==> src/rtl/dcache_port_arbiter.sv <==
// rtl/dcache_port_arbiter.sv - single data-cache port arbiter between operand-fetch reads and write-back stores
module dcache_port_arbiter #(
    parameter int ADDR_W         = 64,
    parameter int DATA_W         = 64,
    parameter int TAG_W          = 13,
    parameter int TIMEOUT_CYCLES = 1024
) (
    input  logic              clk,
    input  logic              reset,
    input  logic              rd_reqcyc_in,
    input  logic [ADDR_W-1:0] rd_req_in,
    input  logic [TAG_W-1:0]  rd_reqtag_in,
    output logic              rd_reqack_out,
    output logic              rd_respcyc_out,
    output logic [DATA_W-1:0] rd_resp_out,
    input  logic              rd_respack_in,
    input  logic              wr_reqcyc_in,
    input  logic [ADDR_W-1:0] wr_req_in,
    input  logic [TAG_W-1:0]  wr_reqtag_in,
    input  logic [DATA_W-1:0] wr_reqdata_in,
    output logic              wr_reqack_out,
    output logic              wr_writeack_out,
    output logic              bus_reqcyc_out,
    output logic [ADDR_W-1:0] bus_req_out,
    output logic [DATA_W-1:0] bus_reqdata_out,
    output logic [TAG_W-1:0]  bus_reqtag_out,
    input  logic              bus_reqack_in,
    input  logic              bus_respcyc_in,
    input  logic [DATA_W-1:0] bus_resp_in,
    input  logic [TAG_W-1:0]  bus_resptag_in,
    output logic              bus_respack_out,
    input  logic              bus_writeack_in,
    output logic              busy_out,
    output logic              owner_out,
    output logic              error_out
);
    localparam int CNT_W = $clog2(TIMEOUT_CYCLES + 1);
    localparam logic [CNT_W-1:0] WDOG_MAX = CNT_W'(TIMEOUT_CYCLES);

    typedef enum logic [2:0] {IDLE, ISSUE, WAIT_RD, RESP_RD, WAIT_WR} state_t;

    state_t            state, stateNext;
    logic              lastGrant, lastGrantNext, grantWrite;
    logic [CNT_W-1:0]  wdogCount, wdogCountNext;
    logic              rdReqAckNext, wrReqAckNext, rdRespCycNext, wrWriteAckNext;
    logic              busReqCycNext, busRespAckNext, ownerNext, errorNext, busyNext;
    logic [DATA_W-1:0] rdRespNext, busReqDataNext;
    logic [ADDR_W-1:0] busReqNext;
    logic [TAG_W-1:0]  busReqTagNext;

    // Round robin on a tie: grant whichever side did not win last time.
    assign grantWrite = wr_reqcyc_in && (!rd_reqcyc_in || !lastGrant);

    always_comb begin
        stateNext      = state;
        lastGrantNext  = lastGrant;
        wdogCountNext  = wdogCount;
        rdReqAckNext   = 1'b0;
        wrReqAckNext   = 1'b0;
        busRespAckNext = 1'b0;
        wrWriteAckNext = 1'b0;
        rdRespCycNext  = rd_respcyc_out;
        rdRespNext     = rd_resp_out;
        busReqCycNext  = bus_reqcyc_out;
        busReqNext     = bus_req_out;
        busReqDataNext = bus_reqdata_out;
        busReqTagNext  = bus_reqtag_out;
        ownerNext      = owner_out;
        case (state)
            IDLE: begin
                if (rd_reqcyc_in || wr_reqcyc_in) begin
                    stateNext     = ISSUE;
                    lastGrantNext = grantWrite;
                    ownerNext     = grantWrite;
                    wdogCountNext = '0;
                    busReqCycNext = 1'b1;
                    if (grantWrite) begin
                        busReqNext     = wr_req_in;
                        busReqDataNext = wr_reqdata_in;
                        busReqTagNext  = wr_reqtag_in;
                        wrReqAckNext   = 1'b1;
                    end else begin
                        busReqNext     = rd_req_in;
                        busReqDataNext = '0;
                        busReqTagNext  = rd_reqtag_in;
                        rdReqAckNext   = 1'b1;
                    end
                end
            end
            ISSUE: begin
                if (bus_reqack_in) begin
                    busReqCycNext = 1'b0;
                    stateNext     = owner_out ? WAIT_WR : WAIT_RD;
                end
            end
            WAIT_RD: begin
                // Responses carrying another tag belong to someone else; leave them unacknowledged.
                if (bus_respcyc_in && (bus_resptag_in == bus_reqtag_out)) begin
                    rdRespNext     = bus_resp_in;
                    rdRespCycNext  = 1'b1;
                    busRespAckNext = 1'b1;
                    stateNext      = RESP_RD;
                end
            end
            RESP_RD: begin
                if (rd_respack_in) begin
                    rdRespCycNext = 1'b0;
                    stateNext     = IDLE;
                end
            end
            WAIT_WR: begin
                if (bus_writeack_in) begin
                    wrWriteAckNext = 1'b1;
                    stateNext      = IDLE;
                end
            end
            default: stateNext = IDLE;
        endcase

        if ((state == ISSUE || state == WAIT_RD || state == WAIT_WR) && wdogCount != WDOG_MAX) begin
            wdogCountNext = wdogCount + CNT_W'(1);
        end
        errorNext = error_out || (wdogCountNext == WDOG_MAX);
        busyNext  = (stateNext != IDLE);
    end

    always_ff @(posedge clk or negedge reset) begin
        if (!reset) begin
            state           <= IDLE;
            lastGrant       <= 1'b1;
            wdogCount       <= '0;
            rd_reqack_out   <= 1'b0;
            wr_reqack_out   <= 1'b0;
            rd_respcyc_out  <= 1'b0;
            rd_resp_out     <= '0;
            wr_writeack_out <= 1'b0;
            bus_reqcyc_out  <= 1'b0;
            bus_req_out     <= '0;
            bus_reqdata_out <= '0;
            bus_reqtag_out  <= '0;
            bus_respack_out <= 1'b0;
            busy_out        <= 1'b0;
            owner_out       <= 1'b0;
            error_out       <= 1'b0;
        end else begin
            state           <= stateNext;
            lastGrant       <= lastGrantNext;
            wdogCount       <= wdogCountNext;
            rd_reqack_out   <= rdReqAckNext;
            wr_reqack_out   <= wrReqAckNext;
            rd_respcyc_out  <= rdRespCycNext;
            rd_resp_out     <= rdRespNext;
            wr_writeack_out <= wrWriteAckNext;
            bus_reqcyc_out  <= busReqCycNext;
            bus_req_out     <= busReqNext;
            bus_reqdata_out <= busReqDataNext;
            bus_reqtag_out  <= busReqTagNext;
            bus_respack_out <= busRespAckNext;
            busy_out        <= busyNext;
            owner_out       <= ownerNext;
            error_out       <= errorNext;
        end
    end
endmodule

==> config.mk <==
export PLATFORM = asap7
export DESIGN_NAME = dcache_port_arbiter
export DESIGN_NICKNAME = d
export VERILOG_FILES = /design/src/rtl/dcache_port_arbiter.sv
export SDC_FILE = /design/constraint.sdc
export NUM_CORES = 1
export LEC_CHECK = 0
export BUFFER_PORTS_ARGS = -buffer_cell BUFx2_ASAP7_75t_R
export CAP_MARGIN = 20
export CORE_UTILIZATION = 40
export CORNER = BC
export CTS_CLUSTER_DIAMETER = 40
export DETAILED_ROUTE_END_ITERATION = 16
export PLACE_DENSITY = 0.81
export SLEW_MARGIN = 25
export SYNTH_ARGS = -nofsm -noshare
export SYNTH_HDL_FRONTEND = slang
export SYNTH_SLANG_ARGS = --single-unit
==> constraint.sdc <==
# times in ps, capacitances in fF
create_clock -name clk -period 270 [get_ports clk]
set_input_delay 54 -clock clk [delete_from_list [all_inputs] [get_ports clk]]
set_output_delay 54 -clock clk [all_outputs]
set_load 2 [all_outputs]
# ---- After elaboration in Yosys (flattened, before gate mapping)
# Index checks and enable logic that the tools add are counted.
# Widths: inputs -> output; s select.
dict set report word_totals {
  ff_bits 229
  in_bits 303
  out_inout_bits 214
  elab_cells 75
}
dict set report op_classes {
  n_addsub 1
  n_eq_ne 11
  n_mux 29
  reduce_logical 18
}
# operator n
set op_table {}
lappend op_table {{$mux 64} 2}
lappend op_table {{$mux 11} 3}
lappend op_table {{$mux 3} 6}
lappend op_table {{$pmux 3 s5} 1}
lappend op_table {{$mux 1} 14}
lappend op_table {{$eq 13x13->1} 1}
lappend op_table {{$mux 13} 1}
lappend op_table {{$add 11x1->11 const B} 1}
lappend op_table {{$eq 11x11->1 const B} 1}
lappend op_table {{$ne 11x11->1 const B} 1}
lappend op_table {{$ne 2x2->1 const B} 4}
lappend op_table {{$eq 3x2->1 const B} 2}
lappend op_table {{$reduce_and 3->1} 2}
lappend op_table {{$logic_or 1x1->1} 5}
lappend op_table {{$pmux 1 s2} 2}
lappend op_table {{$reduce_and 2->1} 2}
lappend op_table {{$reduce_bool 2->1} 2}
lappend op_table {{$eq 3x1->1 const B} 1}
lappend op_table {{$eq 3x3->1 const B} 1}
lappend op_table {{$logic_and 1x1->1} 3}
lappend op_table {{$logic_not 3->1} 1}
lappend op_table {{$reduce_bool 3->1} 1}
lappend op_table {{$logic_not 1->1} 2}

# ---- Depth between registers and ports, before layout
# Gate-level depths: netlist (run 1).
dict set report depth {
  depth_word 7
  depth_mapped 8
  mapped_depth_nobuf 6
}

# ---- Worst setup path before layout (run 1)
# OpenSTA, ideal clock, no wires.
dict set report synth_path {
  kind {flip-flop to flip-flop}
  start {register wdogCount[1]}
  end {register error_out}
  setup_ps 14.8
  arrival_time_ps 221.8
  required_time_ps 255.2
  path_slack_ps 33.4
  path_stages_with_launch 8
  n_path_buf 1
  synth_period_minus_slack_ps 236.6
  path_cell_list {DFFASRHQNx1 OR5x1 BUFx3 OR4x1 OR5x1 OAI21x1 AND4x1 AO31x2}
}
dict set report synth_via {
  elab_chain_len 5
  word_cells_on_any_way 8
  classes_between {1 x add/sub; 2 x eq/ne; 3 x mux; 2 x reduce/logical}
}
# element line
set synth_rtl {}
lappend synth_rtl {{from (decl)} 44} ;# logic [CNT_W-1:0] wdogCount, wdogCountNext;
lappend synth_rtl {{from (signal assigned)} 148} ;# wdogCount <= wdogCountNext;
lappend synth_rtl {{parallel branches: the longest is 2 deep, another holds $add 11x1->11} n/a}
lappend synth_rtl {{$mux 11 *} 120} ;# if ((state == ISSUE || state == WAIT_RD || state == WAIT_WR) && wdogCount != WDOG_MAX) begin
lappend synth_rtl {{named net wdogCountNext[10]} 44}
lappend synth_rtl {{$eq 11x11->1 *} 123} ;# errorNext = error_out || (wdogCountNext == WDOG_MAX);
lappend synth_rtl {{$logic_or 1x1->1 *} 123}
lappend synth_rtl {{named net errorNext} 46} ;# logic busReqCycNext, busRespAckNext, ownerNext, errorNext, busyNext;
lappend synth_rtl {{to (signal assigned)} 161} ;# error_out <= errorNext;
lappend synth_rtl {{to (decl)} 35} ;# output logic error_out
# Mark *: on every way through the listed nets, which the timed path passes.
# A chain may end at the register's enable or synchronous reset.

# ---- Final worst setup path (run 1)
dict set report layout_path {
  start {register state[1]}
  end {register bus_reqtag_out[5]}
}
dict set report layout_via {
  elab_chain_len 2
}
# element line
set layout_rtl {}
lappend layout_rtl {{from (decl)} 42} ;# state_t state, stateNext;
lappend layout_rtl {{from (signal assigned)} 146} ;# state <= stateNext;
lappend layout_rtl {{$logic_not 3->1} 69} ;# case (state)
lappend layout_rtl {{$reduce_and 2->1 (no line)} n/a}
lappend layout_rtl {{to (signal assigned)} 157} ;# bus_reqtag_out <= busReqTagNext;
lappend layout_rtl {{to (decl)} 26} ;# output logic [TAG_W-1:0] bus_reqtag_out,
# No other way between the ends.

==> results of run 1 <==
==> state kept, by name, summed over array words and instances, names as in the netlist, 3 cells and up <==
signal and flops:
rd_resp_out 64, bus_reqtag_out 13, state 3, bus_reqdata_out 64, wdogCount 11, bus_req_out 64
==> worst max-delay path: stages (launching register included) <==
cell and delay [ps]:
DFFASRHQNx1 55, AND3x2 37, OAI21x1 20, BUFx6f 24
AO222x2 52, BUFx2 15
==> cell families after synthesis <==
kind of cell    Yosys count  synth area share, %
xor+xnor                 16                 1.76
compound gates          251                 21.7
simple gates            108                 6.89
flops                   229                 59.4
buf+inv                 296                 10.3
other cells               1               0.0299
==> layout make-up <==
type                    instances  area, sq um  share of cell area [%]
tie cells                     229         10.0                    4.46
inverters                     232         10.2                    4.53
repair buffers                836         62.2                    27.7
flip-flops and latches        229         86.8                    38.7
well taps                     140         4.08                    1.82
clock buffers                  41         6.46                    2.88
multi-input cells             375         44.4                    19.8
clock inverters                 3        0.219                  0.0975
==> worst max-delay path by stage <==
stage	slack, ps	cells after the start	endpoint
final	1	5	bus_reqtag_out[5]
after global routing	7	7	rd_resp_out[48]
after CTS	10	5	bus_reqtag_out[6]
after detailed placement	11	8	rd_resp_out[53]
after global placement	16	8	rd_resp_out[48]
after floorplan	33	7	error_out
==> layer usage <==
metal,routed length [um],vias to the layer above
M6,0,2
M2,1420,7275
M5,269,4
M4,983,268
M3,2280,1707
M1,-,4918
M7,3,-
==> per-stage QoR <==
| stage | worst slack, ps | area (sq um) | total power [uW] | std cells | hold WS (ps) |
|---|---|---|---|---|---|
| final | 1.43 | 224 | 5720 | 2085 | 5.64 |
| after global routing | 6.66 | 224 | 5880 | 2085 | 0.0850 |
| after CTS | 10.3 | 223 | 5630 | 2074 | 1.16 |
| after detailed placement | 10.7 | 196 | 4190 | 1746 | 39.7 |
| after global placement | 16.0 | 196 | 4170 | 1746 | 38.2 |
| after floorplan | 33.4 | 156 | 3480 | 1129 | 28.2 |
==> cell usage in the layout, fill, tap and decap left out, drive strengths merged, types with 6 or more instances in the layout <==
cell	Yosys	final
OA21	14	14
BUF	64	877
AO222	77	77
AO21	77	77
XOR2	14	14
INV	232	235
OAI21	7	7
AO32	64	64
DFFASRHQN	229	229
OR3	6	6
AND4	6	6
AND2	68	68
AND3	8	8
TIEHI	1	229
==> report_power, final <==
group	switching [uW]	internal (uW)
Sequential	173	1620
Combinational	1380	1490
Clock	455	610
Total	2010	3710
==> repair_timing <==
item	4_1_cts	5_1_grt
hold buffers	284	3
gates resized for setup	0	1
hold endpoints to repair	225	3
setup buffers	0	8
setup endpoints to repair	0	66
==> run metrics, run 1 <==
dpl hpwl=about 3400 um; Synth area leaders=DFFASRHQNx1 (59%), AO222x2 (9.2%), INVx1 (6.9%); internal reg-to-reg setup slack=1 ps; Max-cap violations=0; CP Launch Type=flop; Setup TNS=0 ps; vias in the first global route=13250; NumNets Final=2232; post-layout minimum cycle time=269 ps; M3 Track Usage GR=24.9%; M2 Usage GRT=a little over a quarter; GR Util All Layers=12.9%; Leak=0.106 uW; GP Congestion=0.620; clk slew on worst S/H paths=13 ps; WHS Path Cells=3; worst slew pin tran=193 ps; largest area contributor in the netlist=DFFASRHQNx1; min-delay worst type=input port to flop; fin. max-slew vios=0; Area Growth Syn to Fin=53.5%; Initial Util=40.6%; Rel. slew slack=39.8%; fin crit share=99.5%; diode count=0; clock sinks=229; Crit path arrival time=between 300 and 400 ps; clk_skew=~6.5 ps; status=finished, final reports clean; post-synth top area share=59.4%; DR WL/cell=about 2.4 um; TritonCTS clock tree=built; final setup fails=0; Mapped Area=146 sq um; hold_sp=wr_reqdata_in[41]; first-pass GRT wire length=7440 um; FP Rows=70; Syn Inst Count=901; Seq/Total Area, Yosys=59.4%; CTS root buf=BUFx4; Die Ht=21.1 um; RSZ-0062 raised after global routing=no; Synth warnings=1; drt first pass iters=4; number of port buffers=516; Worst VDD drop=10.9 mV; most frequent cell after synthesis=INVx1; gr ovfl total=0; Clock Latency Late Sink=74 ps; vias=14174; CTS Buf Count=26; fmax=3720 MHz; final core occ=between 60 and 70%; Post-synth ARST share=100%; largest net degree at the start of global routing=94; Final Hold Fails=0; top cells by count, synth=INVx1 (231), DFFASRHQNx1 (229), AO21x1 (77), AO222x2 (77), AND2x2 (68); CTS Buffer Depth=3; M4 GRT Util=7.54%; Synth Flop Type=DFFASRHQNx1; Worst Hold End=bus_reqdata_out[41]; Die Wd=21.1 um; post-synth cell types=36; Mean Syn Cell Area=0.162 sq um; pwr dens=around 26000 mW/mm^2; H-tree depth=1; Layout fillers=1382; worst-path maximum fanout=93; Core Footprint=360 sq um; RR Endpoint=bus_reqtag_out[5]; R2R Path Start=state[1]; drt initial violations=409; critical path required time=338 ps; Seq cells post-synth=approximately 230; CP startpoint=state[1]; crit end category=flop; number of vias per cell=a little under 7; die footprint=446 sq um; kind of critical path=flop to flop; share of cells above drive strength 1=54.9%; IO Pins=between 500 and 600; final wirelength=4960 um; DRC Markers=0; Reg2Reg Depth=5; ANT nets after route=0; Most Crowded Layer GR=M2
Power figures use the tool's default switching activity.
==> run 2, diff against run 1 <==
--- a/config.mk
+++ b/config.mk
@@ -5,13 +5,14 @@
 export SDC_FILE = /design/constraint.sdc
 export NUM_CORES = 1
 export LEC_CHECK = 0
-export BUFFER_PORTS_ARGS = -buffer_cell BUFx2_ASAP7_75t_R
+export BUFFER_PORTS_ARGS = -buffer_cell BUFx4_ASAP7_75t_R
 export CAP_MARGIN = 20
 export CORE_UTILIZATION = 40
 export CORNER = BC
 export CTS_CLUSTER_DIAMETER = 40
 export DETAILED_ROUTE_END_ITERATION = 16
 export PLACE_DENSITY = 0.81
+export SETUP_SLACK_MARGIN = 50.0
 export SLEW_MARGIN = 25
 export SYNTH_ARGS = -nofsm -noshare
 export SYNTH_HDL_FRONTEND = slang
==> run 2 against run 1 <==
Non-clock buffer count rose by 29. Worst hold slack improved by 1.2 ps. Sequential power hardly changed. Wire length grew 8.2%. Die area unchanged. Maximum frequency rose by 14%. Register-to-register slack better by 33 ps. Clock skew is 1.4 ps higher. Sequential cell count stayed put. Sequential share of layout area shrank 3.2 points. Critical endpoint is now bus_req_out[12]. Largest cell class unchanged.
==> run metrics, run 2 (same netlist as run 1, synthesis figures left out) <==
number of vias per cell=approximately 7; WHS Path Cells=3; Layout fillers=1312; RR Endpoint=bus_req_out[12]; drt first pass iters=6; pre-CTS setup slack=around 12 ps; ANT nets after route=0; crit end category=flop; CP top delay family=compound AO/OA/AOI/OAI gates; CP peak stage delay=52 ps; cells along the critical path=AND3x2 > OAI21x1 > BUFx3 > BUFx24 > AO222x2; CTS Buffer Depth=3; largest net degree at the start of global routing=68; DRC Markers=0; clk_skew=7.84 ps; Leak=0.129 uW; hold_sp=bus_resp_in[39]; worst slew pin tran=130 ps; CTS root buf=BUFx4; Core Footprint=360 sq um; Setup TNS=0 ps; die footprint=446 sq um; kind of critical path=flop to flop; IO Pins=517; DR WL/cell=2.53 um; worst-path maximum fanout=67; Final Hold Fails=0; NumNets Final=~2300; placed insts=1754; fmax=about 4200 MHz; Post-Layout Cell Count=2119; clock sinks=roughly 230; Area Growth Syn to Fin=67.2%; share of cells above drive strength 1=between 50% and 60%; number of port buffers=516; Max-cap violations=0; worst hold slack=6.80 ps; status=finished, final reports clean; Crit path arrival time=302 ps; CP max stage cell=DFFASRHQNx1; drt initial violations=~550; final wirelength=5370 um; fin. max-slew vios=0; GP Congestion=around 0.61; Worst Slack Setup Final=between 30 and 40 ps; Die Wd=roughly 21 um; TritonCTS clock tree=built; H-tree depth=1; Regs by FF count=bus_req_out: 64 flops, bus_reqdata_out: 64 flops, rd_resp_out: 64 flops; Die Ht=21.1 um; Worst Hold End=rd_resp_out[39]; vias=14684; Clock Latency Late Sink=77 ps; internal reg-to-reg setup slack=34 ps; first-pass GRT wire length=8000 um; CTS Buf Count=27; min-delay worst type=input port to flop; final setup fails=0; post-layout minimum cycle time=236 ps; commonest non-fill, non-tap cell in the layout=BUFx4; CP Launch Type=flop; diode count=0; FP Rows=70; WP buf/inv=2; most frequent cells in the layout=BUFx4 (517), BUFx2 (299), INVx1 (229), DFFASRHQNx1 (229), TIEHIx1 (229); vias in the first global route=13642; CP startpoint=state[2]; GR Util All Layers=between 10% and 20%; Initial Util=40.6%; dpl hpwl=3540 um; gr ovfl total=0; R2R Path Start=state[2]; clk slew on worst S/H paths=13 ps; RSZ-0062 raised after global routing=yes; critical path required time=337 ps; fin crit share=87.3%; Rel. slew slack=between 50% and 60%; pwr dens=24800 mW/mm^2; Worst VDD drop=8.40 mV; Reg2Reg Depth=5
[run 2: cell count changes in the layout (fill, tap and decap cells not counted), sizes merged]
cell | before | now
BUF | 877 | 911
[run 2: tightest hold or removal path: stages]
cell and delay [ps]:
BUFx2 11, BUFx4 17, AO21x1 15
[run 2: report_power, final]
part	switching, uW	internal (uW)	leakage (uW)	total [uW]
logic	1420	1760	0.0981	3190
registers	164	1620	0.0248	1780
clock network	471	616	0.00574	1090
total	2060	4000	0.129	6060
[run 2: how the worst max path moves through the flow]
stage                              to  slack (ps)  cells past startpoint
global route        bus_reqtag_out[6]          33                      5
finish                bus_req_out[12]          34                      5
CTS                          busy_out          43                      7
detailed placement  bus_reqtag_out[6]          12                      4
global placement             busy_out          17                      8
floorplan                   error_out          41                      7
[run 2: cell type report]
class | count | area (sq um) | area share (%)
Clock buffer | 46 | 6.66 | 2.73
Clock inverter | 3 | 0.262 | 0.107
Inverter | 232 | 10.2 | 4.18
Multi-Input combinational cell | 375 | 45.4 | 18.6
Sequential cell | 229 | 86.8 | 35.5
Tap cell | 140 | 4.08 | 1.67
Tie cell | 229 | 10.0 | 4.10
Timing Repair Buffer | 865 | 81.0 | 33.1
[run 2: metrics by stage]
step / power [uW] / utilization (%) / cell area [sq um]
CTS: 5930 / 67.2 / 242
global route: 6210 / 67.8 / 244
detailed placement: 4550 / 58.9 / 212
finish: 6060 / 67.8 / 244
floorplan: 3490 / - / 157
global placement: 4530 / 58.9 / 212
[run 2: what timing repair did]
action / in CTS / in global routing
pin swaps: 4 / 55
endpoints found under the setup margin: 202 / 136
endpoints found under the hold margin: 236 / 6
cloned: 2 / 3
gates resized for setup: 15 / 17
hold buffers: 282 / 5
setup buffers: 14 / 10
[run 2: routing by layer]
layer / share of wire [%] / track usage, % / up-vias / wire [um]
M4: 19 / 7.68 / 266 / 1020
M5: 5.2 / 4.81 / 0 / 281
M6: 0 / 0.111 / 0 / 0
M3: 47 / 27.5 / 1861 / 2500
M1: - / - / 4982 / -
M7: 0 / 0 / - / 0
M2: 29 / 29.6 / 7575 / 1560
==> run 3, diff against run 2 <==
--- a/config.mk
+++ b/config.mk
@@ -7,11 +7,14 @@
 export LEC_CHECK = 0
 export BUFFER_PORTS_ARGS = -buffer_cell BUFx4_ASAP7_75t_R
 export CAP_MARGIN = 20
-export CORE_UTILIZATION = 40
+export CELL_PAD_IN_SITES_DETAIL_PLACEMENT = 2
+export CELL_PAD_IN_SITES_GLOBAL_PLACEMENT = 2
+export CORE_MARGIN = 1
+export CORE_UTILIZATION = 31
 export CORNER = BC
 export CTS_CLUSTER_DIAMETER = 40
 export DETAILED_ROUTE_END_ITERATION = 16
-export PLACE_DENSITY = 0.81
+export PLACE_DENSITY = 0.93
 export SETUP_SLACK_MARGIN = 50.0
 export SLEW_MARGIN = 25
 export SYNTH_ARGS = -nofsm -noshare
==> run 3 against run 2 <==
Critical path depth is the same. Count of clock-buffer cells in the layout shrank 26. Largest cell class unchanged. Cell area down 8.5%. Clock skew down 2.7 ps. Via count fell by 12%. Non-clock buffer count is 282 lower. Core utilization decreased by 20 points. Critical endpoint is now bus_reqtag_out[0]. First-iteration DRC count down 35%. Maximum frequency down 7.6%.
==> run metrics, run 3 (same netlist as run 1, synthesis figures left out) <==
status=finished, final reports clean; hold_sp=wr_reqdata_in[34]; sequential share of power=a little under a third; post-layout minimum cycle time=255 ps; final core occ=a little under half; largest net degree at the start of global routing=67; CP Launch Type=flop; CP peak stage delay=between 50 and 60 ps; vias=~13000; GR Util All Layers=between 10% and 20%; die footprint=562 sq um; Die Wd=23.7 um; final wirelength=5860 um; Setup TNS=0 ps; R2R Path Start=state[2]; worst-path maximum fanout=66; fin crit share=94.4%; min-delay worst type=input port to flop; most frequent cells in the layout=BUFx4 (516), INVx1 (230), DFFASRHQNx1 (229), TIEHIx1 (229); diode count=0; Post-Layout Cell Count=1831; internal reg-to-reg setup slack=15 ps; Core Footprint=468 sq um; DRC Markers=0; CP max stage cell=DFFASRHQNx1; Sw Pwr=2030 uW; critical path required time=between 300 and 400 ps; pwr dens=25800 mW/mm^2; Final Hold Fails=0; drt initial violations=359; number of vias per cell=7.09; switch share=35.1%; RSZ-0062 raised after global routing=yes; dpl hpwl=4330 um; fmax=3920 MHz; ANT nets after route=0; Reg2Reg Depth=5; CTS Buffer Depth=3; IO Pins=517; Die Ht=23.7 um; CTS Buf Count=14; WHS Path Cells=2; first-pass GRT wire length=around 8300 um; drt first pass iters=4; share of cells above drive strength 1=between 40% and 50%; RR Endpoint=bus_reqtag_out[0]; kind of critical path=flop to flop; clk_skew=between 5 and 6 ps; worst slew pin tran=149 ps; fin. max-slew vios=0; Worst Hold End=bus_reqdata_out[34]; Internal=3740 uW; CTS root buf=BUFx8; Rel. slew slack=53.4%; crit end category=flop; final setup fails=0; gr ovfl total=0; commonest non-fill, non-tap cell in the layout=BUFx4; number of port buffers=roughly 520; FP Rows=80; Initial Util=31.3%; Area Growth Syn to Fin=53.0%; H-tree depth=1; TritonCTS clock tree=built; Regs by FF count=bus_req_out: 64 flops, bus_reqdata_out: 64 flops, rd_resp_out: 64 flops; Crit path arrival time=between 300 and 400 ps; Worst VDD drop=11.6 mV; clock power share=between 10% and 20%; GP Congestion=0.582; DR WL/cell=roughly 3.2 um; vias in the first global route=12714; Clock Latency Late Sink=between 60 and 70 ps; combinational power share=a little over 50%; clk slew on worst S/H paths=17 ps; placed insts=1773; clock sinks=229; Leak=0.117 uW; Layout fillers=roughly 2800; Max-cap violations=0; cells along the critical path=AND3x2 > BUFx10 > AND2x6 > BUFx6f > AO222x2; NumNets Final=1967
==> run 3: cell types whose count changed in the layout (fill, tap and decap cells not counted), moves of 2 or more <==
cell / delta
INVx3: -2
BUFx8: -25
INVx5: +2
BUFx4f: -3
AND2x4: -2
BUFx2: -297
BUFx16f: +11
BUFx6f: +3
BUFx12f: +3
==> run 3: what timing repair did <==
item / 4_1_cts / 5_1_grt
setup endpoints to repair: 173 / 129
cloned: 1 / 5
hold buffers: 0 / 0
setup buffers: 18 / 11
resized for setup: 22 / 24
pin swaps: 4 / 4
==> run 3: worst max-delay path: cells and delay by family (launching register included) <==
kind / cells / cell delay [ps]
AOI/OAI and AO/OA: 1 / 33
buffers and inverters: 2 / 44
DFF: 1 / 55
and+or+nand+nor: 2 / 69
==> run 3: area by class of cell <==
cell class                 count  area (sq um)  share of cell area, %
sequential                   229          86.8                   38.8
timing repair buffer         583          60.7                   27.1
multi-input combinational    375          45.6                   20.4
inverter                     232          10.2                   4.57
tie                          229          10.0                   4.48
clock buffer                  20          5.10                   2.28
tap                          160          4.67                   2.09
clock inverter                 3         0.510                  0.228
==> run 3: worst max path at each step <==
stage / from / end / cells past startpoint
after floorplan: wdogCount[0] / error_out / 7
after global placement: bus_resptag_in[4] / rd_resp_out[28] / 8
after detailed placement: bus_resptag_in[4] / rd_resp_out[20] / 8
after CTS: bus_reqtag_out[4] / busy_out / 7
after global routing: bus_reqtag_out[4] / rd_resp_out[2] / 7
final: state[2] / bus_reqtag_out[0] / 5
==> run 3: power groups by stage <==
| stage | registers, uW | logic [uW] | clock network (uW) |
|---|---|---|---|
| after floorplan | 1780 | 1710 | 0 |
| after global placement | 1800 | 2740 | 0 |
| after detailed placement | 1820 | 2790 | 0 |
| after CTS | 1790 | 2920 | 1010 |
| after global routing | 1800 | 3090 | 1040 |
| final | 1790 | 2980 | 1000 |
==> run 3: metal layers <==
layer	vias to the layer above	track usage, %	routed length [um]
M1	4377	-	-
M2	7222	23.1	1800
M3	1123	23.7	2730
M4	251	8.65	1010
M5	2	3.95	327
M6	0	0	0
M7	-	0	0
==> run 3: per-stage QoR <==
stage	hold slack, ps	worst slack (ps)	area (sq um)	power [uW]
after global routing	4.92	37.3	224	5930
after CTS	5.47	47.7	221	5720
final	6.65	15.2	224	5770
after detailed placement	38.8	13.7	213	4600
after global placement	38.9	18.1	213	4540
after floorplan	28.2	41.4	157	3490
